[src/rtl/multimode_ff_bank.sv]
// multimode_ff_bank
// Bank of WIDTH clocked flip-flops sharing a run-time mode select.
// Each bit acts as an S-R, J-K, D or T flip-flop. The bank also provides a
// clock enable, a synchronous active-low reset, and illegal-input tracking:
// S=R=1 in SR mode sets a sticky per-bit ILLEGAL flag and bumps a saturating
// event counter. Every output is registered or derived only from registers,
// so no input reaches an output without passing through a flop.

module multimode_ff_bank #(
  parameter int WIDTH     = 8,
  parameter int ERR_CNT_W = 4
) (
  input  logic                 CLK,
  input  logic                 RST_N,
  input  logic                 EN,
  input  logic [1:0]           MODE,
  input  logic [WIDTH-1:0]     S,
  input  logic [WIDTH-1:0]     R,
  input  logic                 CLR_ERR,
  output logic [WIDTH-1:0]     Q,
  output logic [WIDTH-1:0]     Q_prim,
  output logic [WIDTH-1:0]     ILLEGAL,
  output logic [ERR_CNT_W-1:0] ERR_CNT,
  output logic                 CHANGED
);

  typedef enum logic [1:0] {
    MODE_SR = 2'b00,
    MODE_JK = 2'b01,
    MODE_D  = 2'b10,
    MODE_T  = 2'b11
  } mode_t;

  mode_t            mode;
  logic [WIDTH-1:0] q_next;
  logic [WIDTH-1:0] illegal_now;
  logic             any_illegal;
  logic             err_cnt_sat;

  assign mode        = mode_t'(MODE);
  assign any_illegal = |illegal_now;
  assign err_cnt_sat = &ERR_CNT;

  // Complement output comes straight from the state register.
  assign Q_prim = ~Q;

  // Next-state and illegal-event decode for all bits in the selected mode.
  always_comb begin
    // NOTE: every always_comb output gets a default first, so no path can
    // leave it unassigned and infer a latch.
    q_next      = Q;
    illegal_now = '0;
    if (EN) begin
      unique case (mode)
        // 00 hold, 10 set, 01 clear, 11 hold (flagged as illegal)
        MODE_SR: begin
          q_next      = (S & ~R) | (Q & ~(S ^ R));
          illegal_now = S & R;
        end
        // 00 hold, 10 set, 01 clear, 11 toggle
        MODE_JK: q_next = (S & ~Q) | (~R & Q);
        MODE_D:  q_next = S;
        MODE_T:  q_next = Q ^ S;
        default: q_next = Q;
      endcase
    end
  end

  // State register and change pulse; EN gates all updates.
  always_ff @(posedge CLK) begin
    // NOTE: sequential state uses non-blocking assignments so every flop
    // samples pre-edge values regardless of statement order.
    if (!RST_N) begin
      Q       <= '0;
      CHANGED <= 1'b0;
    end else if (EN) begin
      Q       <= q_next;
      CHANGED <= |(q_next ^ Q);
    end else begin
      CHANGED <= 1'b0;
    end
  end

  // Sticky illegal flags and saturating counter. CLR_ERR acts even with
  // EN=0; a new illegal event in the clearing cycle wins over the clear.
  always_ff @(posedge CLK) begin
    if (!RST_N) begin
      ILLEGAL <= '0;
      ERR_CNT <= '0;
    end else if (CLR_ERR) begin
      ILLEGAL <= illegal_now;
      ERR_CNT <= any_illegal ? ERR_CNT_W'(1) : '0;
    end else begin
      ILLEGAL <= ILLEGAL | illegal_now;
      if (any_illegal && !err_cnt_sat) begin
        ERR_CNT <= ERR_CNT + ERR_CNT_W'(1);
      end
    end
  end

endmodule

[config.mk]
export PLATFORM = ihp-sg13g2
export DESIGN_NAME = multimode_ff_bank
export DESIGN_NICKNAME = d
export VERILOG_FILES = /design/src/rtl/multimode_ff_bank.sv
export SDC_FILE = /design/constraint.sdc
export NUM_CORES = 1
export LEC_CHECK = 0
export BUFFER_PORTS_ARGS = -buffer_cell sg13g2_buf_4
export CORE_MARGIN = 18
export CORE_UTILIZATION = 52
export CTS_BUF_LIST = sg13g2_buf_2 sg13g2_buf_4 sg13g2_buf_8
export DETAILED_ROUTE_END_ITERATION = 8
export PLACE_DENSITY = 0.8
export REMOVE_ABC_BUFFERS = 1
export SYNTH_ARGS = -nofsm -noshare
export SYNTH_HDL_FRONTEND = slang
export SYNTH_SLANG_ARGS = --single-unit
[constraint.sdc]
create_clock -name CLK -period 1 [get_ports CLK]
set_input_delay 0.2 -clock CLK [delete_from_list [all_inputs] [get_ports CLK]]
set_output_delay 0.2 -clock CLK [all_outputs]
set_load 0.01 [all_outputs]
Word level (Yosys, flattened, before mapping)
Index checks and enable logic that the tools add are counted.
{"block": "classes", "addsub": 1, "n_mul": 0, "n_div": 0, "n_lt_le_gt_ge": 0, "eq_ne": 3, "shift": 0, "n_mux": 8, "bitwise_logic": 14, "reduce_logical": 8}
{"op": "8-bit bitwise AND", "count": 5}
{"op": "8-bit two-way mux", "count": 4}
{"op": "8-bit case mux with 4 select lines", "count": 1}
{"op": "8-bit NOT", "count": 3}
{"op": "8-bit bitwise OR", "count": 3}
{"op": "8-bit bitwise XOR", "count": 3}
{"op": "8-bit OR reduction", "count": 2}
{"op": "4-bit two-way mux", "count": 2}
{"op": "4-bit by 1-bit adder with 4-bit output, second input constant", "count": 1}
{"op": "2-bit == test, second input constant", "count": 2}
{"op": "4-bit AND reduction", "count": 1}
{"op": "2-bit by 1-bit == test with 1-bit output, second input constant", "count": 1}
{"op": "2-bit logical NOT", "count": 1}
{"op": "2-bit AND reduction", "count": 1}
{"op": "2-bit nonzero test", "count": 1}
{"op": "1-bit logical AND", "count": 1}
{"op": "1-bit logical NOT", "count": 1}
{"op": "1-bit two-way mux", "count": 1}
{"block": "totals", "regBits": 21, "latch_bits": 0, "ram_bits": 0, "mem_bits_ro": 0, "inputBits": 22, "out_inout_bits": 29, "wordCells": 38, "n_memories": 0}

Depth between registers and ports, before layout
Gate-level depths: netlist of run 1.
{"block": "logic_depth", "ltp_word": 8, "depth_mapped": 7, "mapped_depth_nobuf": 5}

Least setup slack after synthesis of run 1
No wires, ideal clock.
{"block": "synth_path", "path_kind": "input port to flip-flop", "start": "input MODE[1]", "end": "register CHANGED", "setup_time_ns": 0.122, "arrival_time_ns": 0.819, "slack_ns": 0.059, "path_stages": 7, "n_path_buf": 2, "path_cell_list": "buf_8 nor2_2 buf_8 a21oi_1 nor4_2 and4_1 a21oi_1"}
{"block": "synth_between", "elab_chain_cells": 5}
{"item": "start: declaration", "line_no": "16", "source": "input logic [1:0] MODE,"}
{"item": "2-bit == test (tied with other cells)", "line_no": "54", "source": "unique case (mode)"}
{"item": "8-bit case mux with 4 select lines *", "line_no": "54"}
{"item": "8-bit two-way mux *", "line_no": "53", "source": "if (EN) begin"}
{"item": "8-bit bitwise XOR *", "line_no": "78", "source": "CHANGED <= |(q_next ^ Q);"}
{"item": "8-bit OR reduction *", "line_no": "78"}
{"item": "end signal: assignment", "line_no": "78"}
{"item": "end: declaration", "line_no": "24", "source": "output logic CHANGED"}
Mark *: on every way between the ends. The rest lies on a longest branch, timed or not.
A chain may end at the register's enable or synchronous reset.

Worst setup path after layout of run 1
{"block": "layout_path", "start": "register Q[1]", "end": "register CHANGED"}
{"block": "layout_between", "elab_chain_cells": 7}
{"item": "start: declaration", "line_no": "20", "source": "output logic [WIDTH-1:0] Q,"}
{"item": "start signal: assignment", "line_no": "77", "source": "Q <= q_next;"}
{"item": "8-bit NOT", "line_no": "61", "source": "MODE_JK: q_next = (S & ~Q) | (~R & Q);"}
{"item": "8-bit bitwise AND", "line_no": "61"}
{"item": "8-bit bitwise OR", "line_no": "61"}
{"item": "8-bit case mux with 4 select lines", "line_no": "54"}
{"item": "8-bit two-way mux", "line_no": "53"}
{"item": "8-bit bitwise XOR *", "line_no": "78"}
{"item": "8-bit OR reduction *", "line_no": "78"}
Marked as above.

==> qor.json, run 1 <==
{
  "insertion_delay": {"value": 0.19, "unit": "ns"},
  "status": {"value": "finished, final reports clean"},
  "critical_path.reg2reg.startpoint": {"value": "Q[1]$_SDFFE_PN0P_"},
  "postSynthAreaPerCell": {"value": 13.2, "unit": "um^2"},
  "initial_utilization": {"value": 54.2, "unit": "%"},
  "global_route_congestion_overflow_total": {"value": 0},
  "final-max-slew-violation-count": {"value": 0},
  "final-instance-count-excl-fill": {"value": 333},
  "clock_path_buffers": {"value": 2},
  "synthesis.area": {"value": 2860, "unit": "um^2"},
  "multiInputGateArea": {"value": 1630, "unit": "um^2"},
  "final_critical_path_required_period": {"value": 0.897, "unit": "ns"},
  "post_synthesis_simple_gate_area_fraction": {"value": 31.9, "unit": "%"},
  "synth-xor-area-share": {"value": 0, "unit": "%"},
  "post_route_cells_drive_above_1_share": {"value": 22.2, "unit": "%"},
  "row_count": {"value": 19},
  "cts_inserted_buffers": {"value": 5},
  "utilization": {"value": 78.1, "unit": "%"},
  "diodes": {"value": 0},
  "num_tap_cells": {"value": 0},
  "cts.repair_timing.setup_buffer_count": {"value": 0},
  "vdd_drop_max": {"value": 4580, "unit": "uV"},
  "metal4_wirelength": {"value": 318, "unit": "um"},
  "fanout_violations": {"value": 0},
  "post_drt_via_cell_ratio": {"value": 5.73},
  "cts.repair.resized": {"value": 0},
  "synth_compound_area_share": {"value": 24.4, "unit": "%"},
  "cp-start-kind": {"value": "register"},
  "netlist_instances": {"value": 216},
  "grt_use_total": {"value": 8.30, "unit": "%"},
  "placed_cells": {"value": 325},
  "routed_wl": {"value": 6990, "unit": "um"},
  "grt_max_degree": {"value": 9},
  "postRouteAntennaNets": {"value": 0},
  "timing.final.hold_violations": {"value": 0},
  "largest_family_of_logic_cells_by_synthesized_area": {"value": "simple AND/OR/NAND/NOR gates"},
  "final_setup_margin": {"value": 0.103, "unit": "ns"},
  "drv.max_cap_violation_count": {"value": 0},
  "fillerInstances": {"value": 268},
  "maxSlewHeadroom": {"value": 87.3, "unit": "%"},
  "floorplan.die_area": {"value": 12100, "unit": "um^2"},
  "unrepaired_setup_endpoints_after_global_routing": {"value": "false"},
  "root_buffer": {"value": "sg13g2_buf_4"},
  "slowest_cell_on_crit_path": {"value": "sg13g2_dfrbpq_1"},
  "clk_pin_slew_worst_paths": {"value": 0.05, "unit": "ns"},
  "first_pass_grt_wire_length": {"value": 11600, "unit": "um"},
  "worst_clock_skew": {"value": 0.00609, "unit": "ns"},
  "synth.area.mux_share": {"value": 0.635, "unit": "%"},
  "synth_ff_type": {"value": "sg13g2_dfrbpq_1"},
  "place.gp.congestion": {"value": 0.510},
  "metal3WireLength": {"value": 3090, "unit": "um"},
  "wl_per_instance": {"value": 21.0, "unit": "um"},
  "dieWidth": {"value": 110, "unit": "um"},
  "die_h": {"value": 110, "unit": "um"},
  "crit_buf_inv": {"value": 0},
  "critical_path.top_delay_family": {"value": "simple AND/OR/NAND/NOR gates"},
  "dpl_worst_slack": {"value": -0.0666, "unit": "ns"},
  "cts_max_level": {"value": 2},
  "timing.critical_path.slowest_cell_delay": {"value": 0.25, "unit": "ns"},
  "via_count": {"value": 1909},
  "synth.yosys.seq_area_share": {"value": 36.0, "unit": "%"},
  "design.final.nets": {"value": 354},
  "antenna_violations_before_repair": {"value": 0},
  "p_leak": {"value": 0.0976, "unit": "uW"},
  "cts-hold-fix-buffers": {"value": 0},
  "detail_route.wirelength.metal2": {"value": 3580, "unit": "um"},
  "synth_seq_cells": {"value": 21},
  "core_area": {"value": 5270, "unit": "um^2"},
  "timing.hold.worst.start": {"value": "RST_N"},
  "drt_iter0_markers": {"value": 123},
  "crit_arrival": {"value": 0.98, "unit": "ns"},
  "tightest_slew": {"value": 0.318, "unit": "ns"},
  "max_clock_freq": {"value": 1110, "unit": "MHz"},
  "hp-class": {"value": "in2reg"},
  "worstPathMaxFanout": {"value": 7},
  "critical_path.startpoint": {"value": "Q[1]$_SDFFE_PN0P_"},
  "power.density": {"value": 502, "unit": "nW/um^2"},
  "layout-area-overhead-vs-synth": {"value": 44.1, "unit": "%"},
  "critPathRequiredTime": {"value": 1.08, "unit": "ns"},
  "endpoint_kind": {"value": "register"},
  "first_pass_iters": {"value": 4},
  "path_class": {"value": "reg2reg"},
  "final_min_period_over_clock_period": {"value": 89.7, "unit": "%"},
  "route.detailed.drc": {"value": 0},
  "yosys_warnings": {"value": 1},
  "synthDistinctLibCells": {"value": 27},
  "setup_violations": {"value": 0},
  "crit_chain": {"value": "nand3b_1, a21oi_2, nor4_2, and4_1, a21oi_1"},
  "seq_area": {"value": 1030, "unit": "um^2"},
  "cts_sink_count": {"value": 21},
  "final.setup.tns": {"value": 0, "unit": "ns"},
  "place_hpwl": {"value": 5800, "unit": "um"},
  "port-buffer-count": {"value": 50},
  "tritoncts_clock_tree": {"value": "done"},
  "first_global_vias": {"value": 1899},
  "post-layout-total-power": {"value": 2070, "unit": "uW"},
  "top_level_ports": {"value": 51}
}
## per-layer routing
metal	vias up	global-route usage, %	part of all wire [%]
Metal1	993	-	-
Metal3	62	12.5	44
Metal4	0	0.160	4.5
Metal2	854	21.9	51
Metal5	-	0	0
## cell usage after synthesis (3+ instances only)
master,instances,area share [%]
sg13g2_nand2_1,37,9.4
sg13g2_dfrbpq_1,21,36
sg13g2_o21ai_1,32,10
sg13g2_nand3_1,6,1.9
sg13g2_nor2_1,15,3.8
sg13g2_buf_2,4,1.3
sg13g2_nor2b_1,14,4.4
sg13g2_inv_1,11,2.1
sg13g2_a21oi_1,13,4.1
sg13g2_a221oi_1,6,3.0
sg13g2_nand3b_1,8,3.6
sg13g2_and2_1,3,0.95
sg13g2_a22oi_1,16,6.1
sg13g2_nand2b_1,9,2.9
sg13g2_buf_1,3,0.76
## per-stage QoR
step / hold WS, ns / instance area, um^2
after floorplan: 0.282 / 2870
after global placement: 0.275 / 4030
after detailed placement: 0.280 / 4030
after CTS: 0.164 / 4120
after global routing: 0.159 / 4120
final: 0.170 / 4120
## worst paths after layout
kind	cells after the start	slack, ns	endpoint
worst max-delay path	5	0.10	CHANGED$_SDFF_PN0_
worst min-delay path	2	0.17	ERR_CNT[0]$_SDFFE_PN0P_
worst max register to register	5	0.10	CHANGED$_SDFF_PN0_
worst min register to register	2	0.29	ILLEGAL[4]$_SDFF_PN0_
## cells by family (layout without fill, tap and decap cells)
family          count (synthesis)  after routing
flops                          21             21
compound gates                 69             69
other cells                     1             21
buf+inv                        22            119
mux                             1              1
simple gates                  102            102
## registers in the layout (all words and copies together), names as in the netlist
name,cells
ILLEGAL,8
ERR_CNT,4
CHANGED,1
Q,8
## cell usage in the layout (no fill, tap or decap), drive strengths merged
cell type  synthesis  routed
dfrbpq            21      21
nor2b             14      14
nand2             37      37
a21oi             15      15
nand4              1       1
nor4               2       2
a221oi             6       6
buf               11     105
and3               1       1
tiehi              1      21
o21ai             32      32
nor3               2       2
and4               3       3
mux2               1       1
and2               3       3
nand3              6       6
nand3b             8       8
nand2b             9       9
a22oi             16      16
inv               11      14
nor2              16      16
## report_power, final
| group | internal [uW] | switching (uW) |
|---|---|---|
| combinational | 239 | 230 |
| clock | 193 | 199 |
| sequential | 1180 | 26.4 |
## cell type report
| class | instances | share of cell area (%) |
|---|---|---|
| multi-input combinational | 172 | 39.5 |
| tie | 21 | 3.70 |
| clock inverter | 3 | 0.396 |
| timing repair buffer | 100 | 28.2 |
| sequential | 21 | 25.0 |
| clock buffer | 5 | 1.76 |
| inverter | 11 | 1.45 |
Power figures use the tool's default switching activity.
==> inputs of run 2 (changes only) <==
--- a/config.mk
+++ b/config.mk
@@ -7,10 +7,10 @@
 export LEC_CHECK = 0
 export BUFFER_PORTS_ARGS = -buffer_cell sg13g2_buf_4
 export CORE_MARGIN = 18
-export CORE_UTILIZATION = 52
+export CORE_UTILIZATION = 49
 export CTS_BUF_LIST = sg13g2_buf_2 sg13g2_buf_4 sg13g2_buf_8
 export DETAILED_ROUTE_END_ITERATION = 8
-export PLACE_DENSITY = 0.8
+export PLACE_DENSITY_LB_ADDON = 0.12
 export REMOVE_ABC_BUFFERS = 1
 export SYNTH_ARGS = -nofsm -noshare
 export SYNTH_HDL_FRONTEND = slang
==> constraint.sdc (replaced) <==
create_clock -name CLK -period 0.8 [get_ports CLK]
set_input_delay 0.16 -clock CLK [delete_from_list [all_inputs] [get_ports CLK]]
set_output_delay 0.16 -clock CLK [all_outputs]
set_load 0.01 [all_outputs]
==> run 2 against run 1 <==
  * The flow now finishes with violations (setup timing)
  * Hold slack got worse by 0.041 ns
  * Final cell count increased by 7.2%
  * Combinational power increased by 49%
  * Routed wire length increased by 9.1%
  * Highest routed layer unchanged
  * Final area increased by 9.1%
  * Clock power increased by 29%
==> qor.json, run 2 (synthesis gave the netlist of run 1 again) <==
{
  "status": {"value": "complete, but fails checks"},
  "failed_checks": {"value": "setup timing"},
  "port-buffer-count": {"value": 50},
  "cts_inserted_buffers": {"value": 5},
  "grt_use_total": {"value": 8.23, "unit": "%"},
  "floorplan.die_area": {"value": 12600, "unit": "um^2"},
  "final_min_period_over_clock_period": {"value": 106, "unit": "%"},
  "route.detailed.drc": {"value": 0},
  "utilization": {"value": 82.5, "unit": "%"},
  "place_hpwl": {"value": 5890, "unit": "um"},
  "seq_power_share": {"value": 55.6, "unit": "%"},
  "via_count": {"value": 1990},
  "fanout_violations": {"value": 0},
  "root_buffer": {"value": "sg13g2_buf_4"},
  "design.final.nets": {"value": 378},
  "antenna_violations_before_repair": {"value": 0},
  "p_leak": {"value": 0.0919, "unit": "uW"},
  "core_area": {"value": 5450, "unit": "um^2"},
  "clk_pin_slew_worst_paths": {"value": 0.05, "unit": "ns"},
  "final.setup.tns": {"value": -0.0882, "unit": "ns"},
  "final-max-slew-violation-count": {"value": 0},
  "row_count": {"value": 19},
  "clock_power_share": {"value": 18.6, "unit": "%"},
  "metal4_wirelength": {"value": 403, "unit": "um"},
  "post_drt_via_cell_ratio": {"value": 5.57},
  "cts-hold-fix-buffers": {"value": 0},
  "power.internal": {"value": 2090, "unit": "uW"},
  "power.switching_fraction": {"value": 22.6, "unit": "%"},
  "clock_path_buffers": {"value": 2},
  "largest_registers_in_the_final_layout": {"value": "ILLEGAL x8, Q x8, ERR_CNT x4"},
  "routed_wl": {"value": 7630, "unit": "um"},
  "path_class": {"value": "in2reg"},
  "grt_max_degree": {"value": 9},
  "initial_utilization": {"value": 52.5, "unit": "%"},
  "worst_clock_skew": {"value": 0.00712, "unit": "ns"},
  "layout-area-overhead-vs-synth": {"value": 57.3, "unit": "%"},
  "maxSlewHeadroom": {"value": 90.7, "unit": "%"},
  "comb_power_share": {"value": 25.8, "unit": "%"},
  "post_route_cells_drive_above_1_share": {"value": 29.4, "unit": "%"},
  "setup_violations": {"value": 3},
  "final-instance-count-excl-fill": {"value": 357},
  "net_switching_component_of_the_power": {"value": 612, "unit": "uW"},
  "wl_per_instance": {"value": 21.4, "unit": "um"},
  "final_critical_path_required_period": {"value": 0.850, "unit": "ns"},
  "placed_cells": {"value": 343},
  "critPathRequiredTime": {"value": 0.86, "unit": "ns"},
  "cp-start-kind": {"value": "input port"},
  "detail_route.wirelength.metal2": {"value": 3920, "unit": "um"},
  "postRouteAntennaNets": {"value": 0},
  "first_global_vias": {"value": 1960},
  "hp-class": {"value": "in2reg"},
  "num_tap_cells": {"value": 0},
  "crit_arrival": {"value": 0.91, "unit": "ns"},
  "tritoncts_clock_tree": {"value": "done"},
  "first_pass_iters": {"value": 4},
  "cts_sink_count": {"value": 21},
  "endpoint_kind": {"value": "register"},
  "dieWidth": {"value": 112, "unit": "um"},
  "mostFrequentLayoutCells": {"value": "55 x sg13g2_buf_4, 47 x sg13g2_buf_1, 37 x sg13g2_nand2_1"},
  "drt_iter0_markers": {"value": 106},
  "power.density": {"value": 602, "unit": "nW/um^2"},
  "max_clock_freq": {"value": 1180, "unit": "MHz"},
  "unrepaired_setup_endpoints_after_global_routing": {"value": "true"},
  "metal3WireLength": {"value": 3300, "unit": "um"},
  "top_level_ports": {"value": 51},
  "topRoutingLayerUsed": {"value": "Metal4"},
  "first_pass_grt_wire_length": {"value": 11900, "unit": "um"},
  "vdd_drop_max": {"value": 12400, "unit": "uV"},
  "place.gp.congestion": {"value": 0.518},
  "global_route_congestion_overflow_total": {"value": 0},
  "cts_max_level": {"value": 2},
  "diodes": {"value": 0},
  "tightest_slew": {"value": 0.232, "unit": "ns"},
  "layout.cells.most_common": {"value": "sg13g2_buf_4"},
  "insertion_delay": {"value": 0.19, "unit": "ns"},
  "final_setup_margin": {"value": -0.0500, "unit": "ns"},
  "drv.max_cap_violation_count": {"value": 0},
  "die_h": {"value": 112, "unit": "um"},
  "worstPathMaxFanout": {"value": 8},
  "timing.final.hold_violations": {"value": 0}
}
run 2: critical path, stage by stage:
cell            delay [ns]
sg13g2_buf_4          0.07
sg13g2_nor2_2         0.09
sg13g2_buf_8          0.11
sg13g2_and4_2         0.21
sg13g2_buf_2          0.10
sg13g2_nand3_1        0.09
sg13g2_a21oi_1        0.08
run 2: layer usage:
metal,up-vias,GRT usage [%]
Metal2,863,20.7
Metal3,89,13.1
Metal4,0,0
Metal5,-,0
Metal1,1038,-
run 2: worst paths after layout:
check	from	end	slack, ns	cells past startpoint
setup / recovery	MODE[1]	ERR_CNT[3]$_SDFFE_PN0P_	-0.05	7
hold / removal	RST_N	ERR_CNT[0]$_SDFFE_PN0P_	0.13	2
setup reg to reg	Q[1]$_SDFFE_PN0P_	CHANGED$_SDFF_PN0_	-0.04	5
hold reg to reg	ILLEGAL[4]$_SDFF_PN0_	ILLEGAL[4]$_SDFF_PN0_	0.29	2
run 2: area by class of cell:
cell class / instances / area, um^2
clock buffers: 5 / 72.6
clock inverters: 3 / 16.3
fillers: 247 / 953
inverters: 11 / 72.6
multi-input cells: 172 / 1660
flip-flops and latches: 21 / 1040
tie cells: 21 / 152
repair buffers: 124 / 1480
run 2: repair_timing:
item / 4_1_cts / 5_1_grt
endpoints found under the hold margin: 0 / 0
setup endpoints to repair: 8 / 19
gates resized for setup: 5 / 27
gates cloned: 0 / 0
setup buffers: 1 / 6
pin swaps: 2 / 16
run 2: power groups by stage:
stage	Combinational [uW]	Clock [uW]	Sequential (uW)
2_1_floorplan	229	0	1530
4_1_cts	646	510	1500
5_1_grt	762	561	1510
3_5_place_dp	639	0	1510
3_3_place_gp	627	0	1510
6_report	697	504	1510
run 2: metrics by stage:
stage | instance area (um^2) | hold WS, ns | worst slack, ns | power [uW]
finish | 4490 | 0.129 | -0.0500 | 2710
floorplan | 2870 | 0.242 | -0.0986 | 1760
global route | 4490 | 0.115 | -0.0922 | 2830
CTS | 4310 | 0.122 | -0.0130 | 2650
detailed placement | 4210 | 0.282 | -0.217 | 2150
global placement | 4210 | 0.275 | -0.204 | 2140
==> inputs of run 3 (changes only) <==
--- a/config.mk
+++ b/config.mk
@@ -5,6 +5,7 @@
 export SDC_FILE = /design/constraint.sdc
 export NUM_CORES = 1
 export LEC_CHECK = 0
+export ABC_AREA = 1
 export BUFFER_PORTS_ARGS = -buffer_cell sg13g2_buf_4
 export CORE_MARGIN = 18
 export CORE_UTILIZATION = 49
==> run 3 against run 2 <==
  * The run still ends with setup timing unresolved
  * Routed wire length down 5.3%
  * Critical path depth rose by 4
  * Area after synthesis is 4.1% lower
==> qor.json, run 3 <==
{
  "status": {"value": "complete, but fails checks"},
  "failed_checks": {"value": "setup timing"},
  "insertion_delay": {"value": 0.19, "unit": "ns"},
  "final-max-slew-violation-count": {"value": 0},
  "post_route_cells_drive_above_1_share": {"value": 31.8, "unit": "%"},
  "cts_max_level": {"value": 2},
  "via_count": {"value": 1937},
  "initial_utilization": {"value": 51.3, "unit": "%"},
  "cts_sink_count": {"value": 21},
  "mostFrequentLayoutCells": {"value": "78 x sg13g2_buf_1, 53 x sg13g2_buf_4, 29 x sg13g2_nor2_1"},
  "final_setup_margin": {"value": -0.128, "unit": "ns"},
  "postSynthAreaPerCell": {"value": 12.9, "unit": "um^2"},
  "dpl_worst_slack": {"value": -0.328, "unit": "ns"},
  "power.density": {"value": 570, "unit": "nW/um^2"},
  "synth_area_leader_cell": {"value": "sg13g2_dfrbpq_1"},
  "synth.most_common_cell": {"value": "sg13g2_nor2_1"},
  "final_critical_path_required_period": {"value": 0.928, "unit": "ns"},
  "grt_max_degree": {"value": 9},
  "global_route_congestion_overflow_total": {"value": 0},
  "top_level_ports": {"value": 51},
  "rr_worst_depth": {"value": 9},
  "power.switching_fraction": {"value": 21.5, "unit": "%"},
  "vdd_drop_max": {"value": 7450, "unit": "uV"},
  "power.internal": {"value": 1980, "unit": "uW"},
  "comb_power_share": {"value": 21.1, "unit": "%"},
  "placed_cell_area": {"value": 4060, "unit": "um^2"},
  "antenna_violations_before_repair": {"value": 0},
  "yosys-top-cells-count": {"value": "36 x sg13g2_nor2_1, 32 x sg13g2_nand2_1, 27 x sg13g2_nand3_1, 23 x sg13g2_a21oi_1, 22 x sg13g2_inv_1"},
  "first_pass_iters": {"value": 4},
  "port-buffer-count": {"value": 50},
  "design.final.nets": {"value": 398},
  "clock_path_buffers": {"value": 2},
  "grt_use_total": {"value": 8.19, "unit": "%"},
  "diodes": {"value": 0},
  "maxSlewHeadroom": {"value": 90.0, "unit": "%"},
  "cts_inserted_buffers": {"value": 5},
  "cts-hold-fix-buffers": {"value": 0},
  "setup_violations": {"value": 6},
  "p_leak": {"value": 0.0921, "unit": "uW"},
  "place_hpwl": {"value": 5630, "unit": "um"},
  "worst_reg_to_reg_setup_slack": {"value": -0.09, "unit": "ns"},
  "route.detailed.drc": {"value": 0},
  "first_pass_grt_wire_length": {"value": 11300, "unit": "um"},
  "timing.final.hold_violations": {"value": 0},
  "layout-area-overhead-vs-synth": {"value": 61.5, "unit": "%"},
  "clk_pin_slew_worst_paths": {"value": 0.04, "unit": "ns"},
  "wl_per_instance": {"value": 19.2, "unit": "um"},
  "synth_seq_cells": {"value": 21},
  "floorplan.die_area": {"value": 12300, "unit": "um^2"},
  "worst_clock_skew": {"value": 0.00960, "unit": "ns"},
  "crit_arrival": {"value": 1.01, "unit": "ns"},
  "path_class": {"value": "in2reg"},
  "cp-start-kind": {"value": "input port"},
  "finalHoldWorstSlack": {"value": 0.176, "unit": "ns"},
  "rr_endpoint": {"value": "CHANGED$_SDFF_PN0_"},
  "place.gp.congestion": {"value": 0.521},
  "tightest_slew": {"value": 0.250, "unit": "ns"},
  "critPathRequiredTime": {"value": 0.88, "unit": "ns"},
  "first_global_vias": {"value": 1843},
  "synthDistinctLibCells": {"value": 19},
  "core_area": {"value": 5340, "unit": "um^2"},
  "row_count": {"value": 19},
  "yosys_warnings": {"value": 1},
  "timing.hold.worst_endpoint": {"value": "ERR_CNT[0]$_SDFFE_PN0P_"},
  "synth_top_cells_by_area": {"value": "sg13g2_dfrbpq_1 38%, sg13g2_nor2_1 9.5%, sg13g2_nand3_1 8.9%, sg13g2_nand2_1 8.5%, sg13g2_a21oi_1 7.6%"},
  "seq_power_share": {"value": 59.1, "unit": "%"},
  "synthesis.area": {"value": 2740, "unit": "um^2"},
  "final.setup.tns": {"value": -0.512, "unit": "ns"},
  "fanout_violations": {"value": 0},
  "net_switching_component_of_the_power": {"value": 543, "unit": "uW"},
  "largest_registers_in_the_final_layout": {"value": "ILLEGAL x8, Q x8, ERR_CNT x4"},
  "final_min_period_over_clock_period": {"value": 116, "unit": "%"},
  "drv.max_cap_violation_count": {"value": 0},
  "synth.yosys.seq_area_share": {"value": 37.5, "unit": "%"},
  "finalInstanceArea": {"value": 4430, "unit": "um^2"},
  "synth_ff_type": {"value": "sg13g2_dfrbpq_1"},
  "dieWidth": {"value": 111, "unit": "um"},
  "tritoncts_clock_tree": {"value": "done"},
  "critical_path.reg2reg.startpoint": {"value": "Q[0]$_SDFFE_PN0P_"},
  "unrepaired_setup_endpoints_after_global_routing": {"value": "true"},
  "netlist_instances": {"value": 213},
  "drt_iter0_markers": {"value": 259},
  "root_buffer": {"value": "sg13g2_buf_4"},
  "hold_depth": {"value": 3},
  "timing.hold.worst.start": {"value": "RST_N"},
  "synth_largest_type_area_fraction": {"value": 37.5, "unit": "%"},
  "worstPathMaxFanout": {"value": 5},
  "clock_power_share": {"value": 19.9, "unit": "%"},
  "post_drt_via_cell_ratio": {"value": 5.14},
  "hp-class": {"value": "in2reg"},
  "postRouteAntennaNets": {"value": 0},
  "layout.cells.most_common": {"value": "sg13g2_buf_1"},
  "num_tap_cells": {"value": 0},
  "routed_wl": {"value": 7230, "unit": "um"},
  "max_clock_freq": {"value": 1080, "unit": "MHz"},
  "endpoint_kind": {"value": "register"},
  "die_h": {"value": 111, "unit": "um"}
}
run 3: cell count changes in the layout (fill, tap and decap cells not counted), moves of 13 or more:
cell / delta
sg13g2_nand2_2: +13
sg13g2_a22oi_1: -15
sg13g2_nand3_1: +21
sg13g2_nor2_1: +15
sg13g2_buf_1: +31
sg13g2_o21ai_1: -13
run 3: worst max-delay path, stage by stage:
cell and delay, ns:
sg13g2_buf_16 0.06, sg13g2_nor2_2 0.11, sg13g2_buf_2 0.13, sg13g2_buf_1 0.07, sg13g2_nand3_1 0.11, sg13g2_nand2_2 0.07
sg13g2_nor2_1 0.05, sg13g2_nand2_2 0.05, sg13g2_nand3_1 0.09, sg13g2_nand2_1 0.06, sg13g2_nor2_2 0.04
run 3: final cells by class:
type                    instances  area [um^2]
clock buffers                   5         72.6
fillers                       227          916
tie cells                      21          152
clock inverters                 3         16.3
inverters                      24          147
repair buffers                142         1520
flip-flops and latches         21         1040
multi-input cells             161         1470
run 3: through the flow:
step | util [%] | instances | power (uW)
after global placement | 76.0 | 359 | 1950
after global routing | 82.9 | 377 | 2630
after detailed placement | 76.0 | 359 | 1960
final | 82.9 | 377 | 2520
after floorplan | - | 227 | 1680
after CTS | 79.9 | 373 | 2480
run 3: how the worst max path moves through the flow:
| stage | startpoint | to | slack (ns) | cells past startpoint |
|---|---|---|---|---|
| after floorplan | MODE[0] | ERR_CNT[2]$_SDFFE_PN0P_ | -0.17 | 10 |
| final | MODE[0] | ERR_CNT[1]$_SDFFE_PN0P_ | -0.13 | 11 |
| after CTS | MODE[1] | CHANGED$_SDFF_PN0_ | -0.07 | 11 |
| after detailed placement | EN | CHANGED$_SDFF_PN0_ | -0.33 | 11 |
| after global routing | MODE[0] | CHANGED$_SDFF_PN0_ | -0.19 | 10 |
| after global placement | EN | CHANGED$_SDFF_PN0_ | -0.33 | 11 |
run 3: routing by layer:
metal   up-vias  global-route usage [%]  wire length (um)  share of wire, %
Metal3       98                    12.7              3060                42
Metal5        -                       0                 0                 0
Metal4        0                   0.118               557               7.7
Metal1     1022                       -                 -                 -
Metal2      817                    21.0              3600                50
run 3: power by group through the flow:
| stage | sequential (uW) | combinational (uW) | clock, uW |
|---|---|---|---|
| 6_report | 1490 | 531 | 501 |
| 5_1_grt | 1490 | 584 | 552 |
| 4_1_cts | 1480 | 487 | 513 |
| 3_5_place_dp | 1500 | 464 | 0 |
| 3_3_place_gp | 1500 | 455 | 0 |
| 2_1_floorplan | 1510 | 168 | 0 |
run 3: kinds of logic (layout without fill, tap and decap cells):
group / count (synthesis) / count (layout) / synth area share [%]
AO/OA/AOI/OAI: 43 / 43 / 14.3
buffers and inverters: 30 / 174 / 11.1
flip-flops: 21 / 21 / 37.5
other: 1 / 21 / 0.265
AND/OR/NAND/NOR: 118 / 118 / 36.9
run 3: repair_timing:
| action | CTS | global route |
|---|---|---|
| setup endpoints to repair | 10 | 20 |
| setup buffers | 6 | 7 |
| pin swaps | 3 | 11 |
| endpoints found under the hold margin | 0 | 0 |
| resized for setup | 16 | 31 |
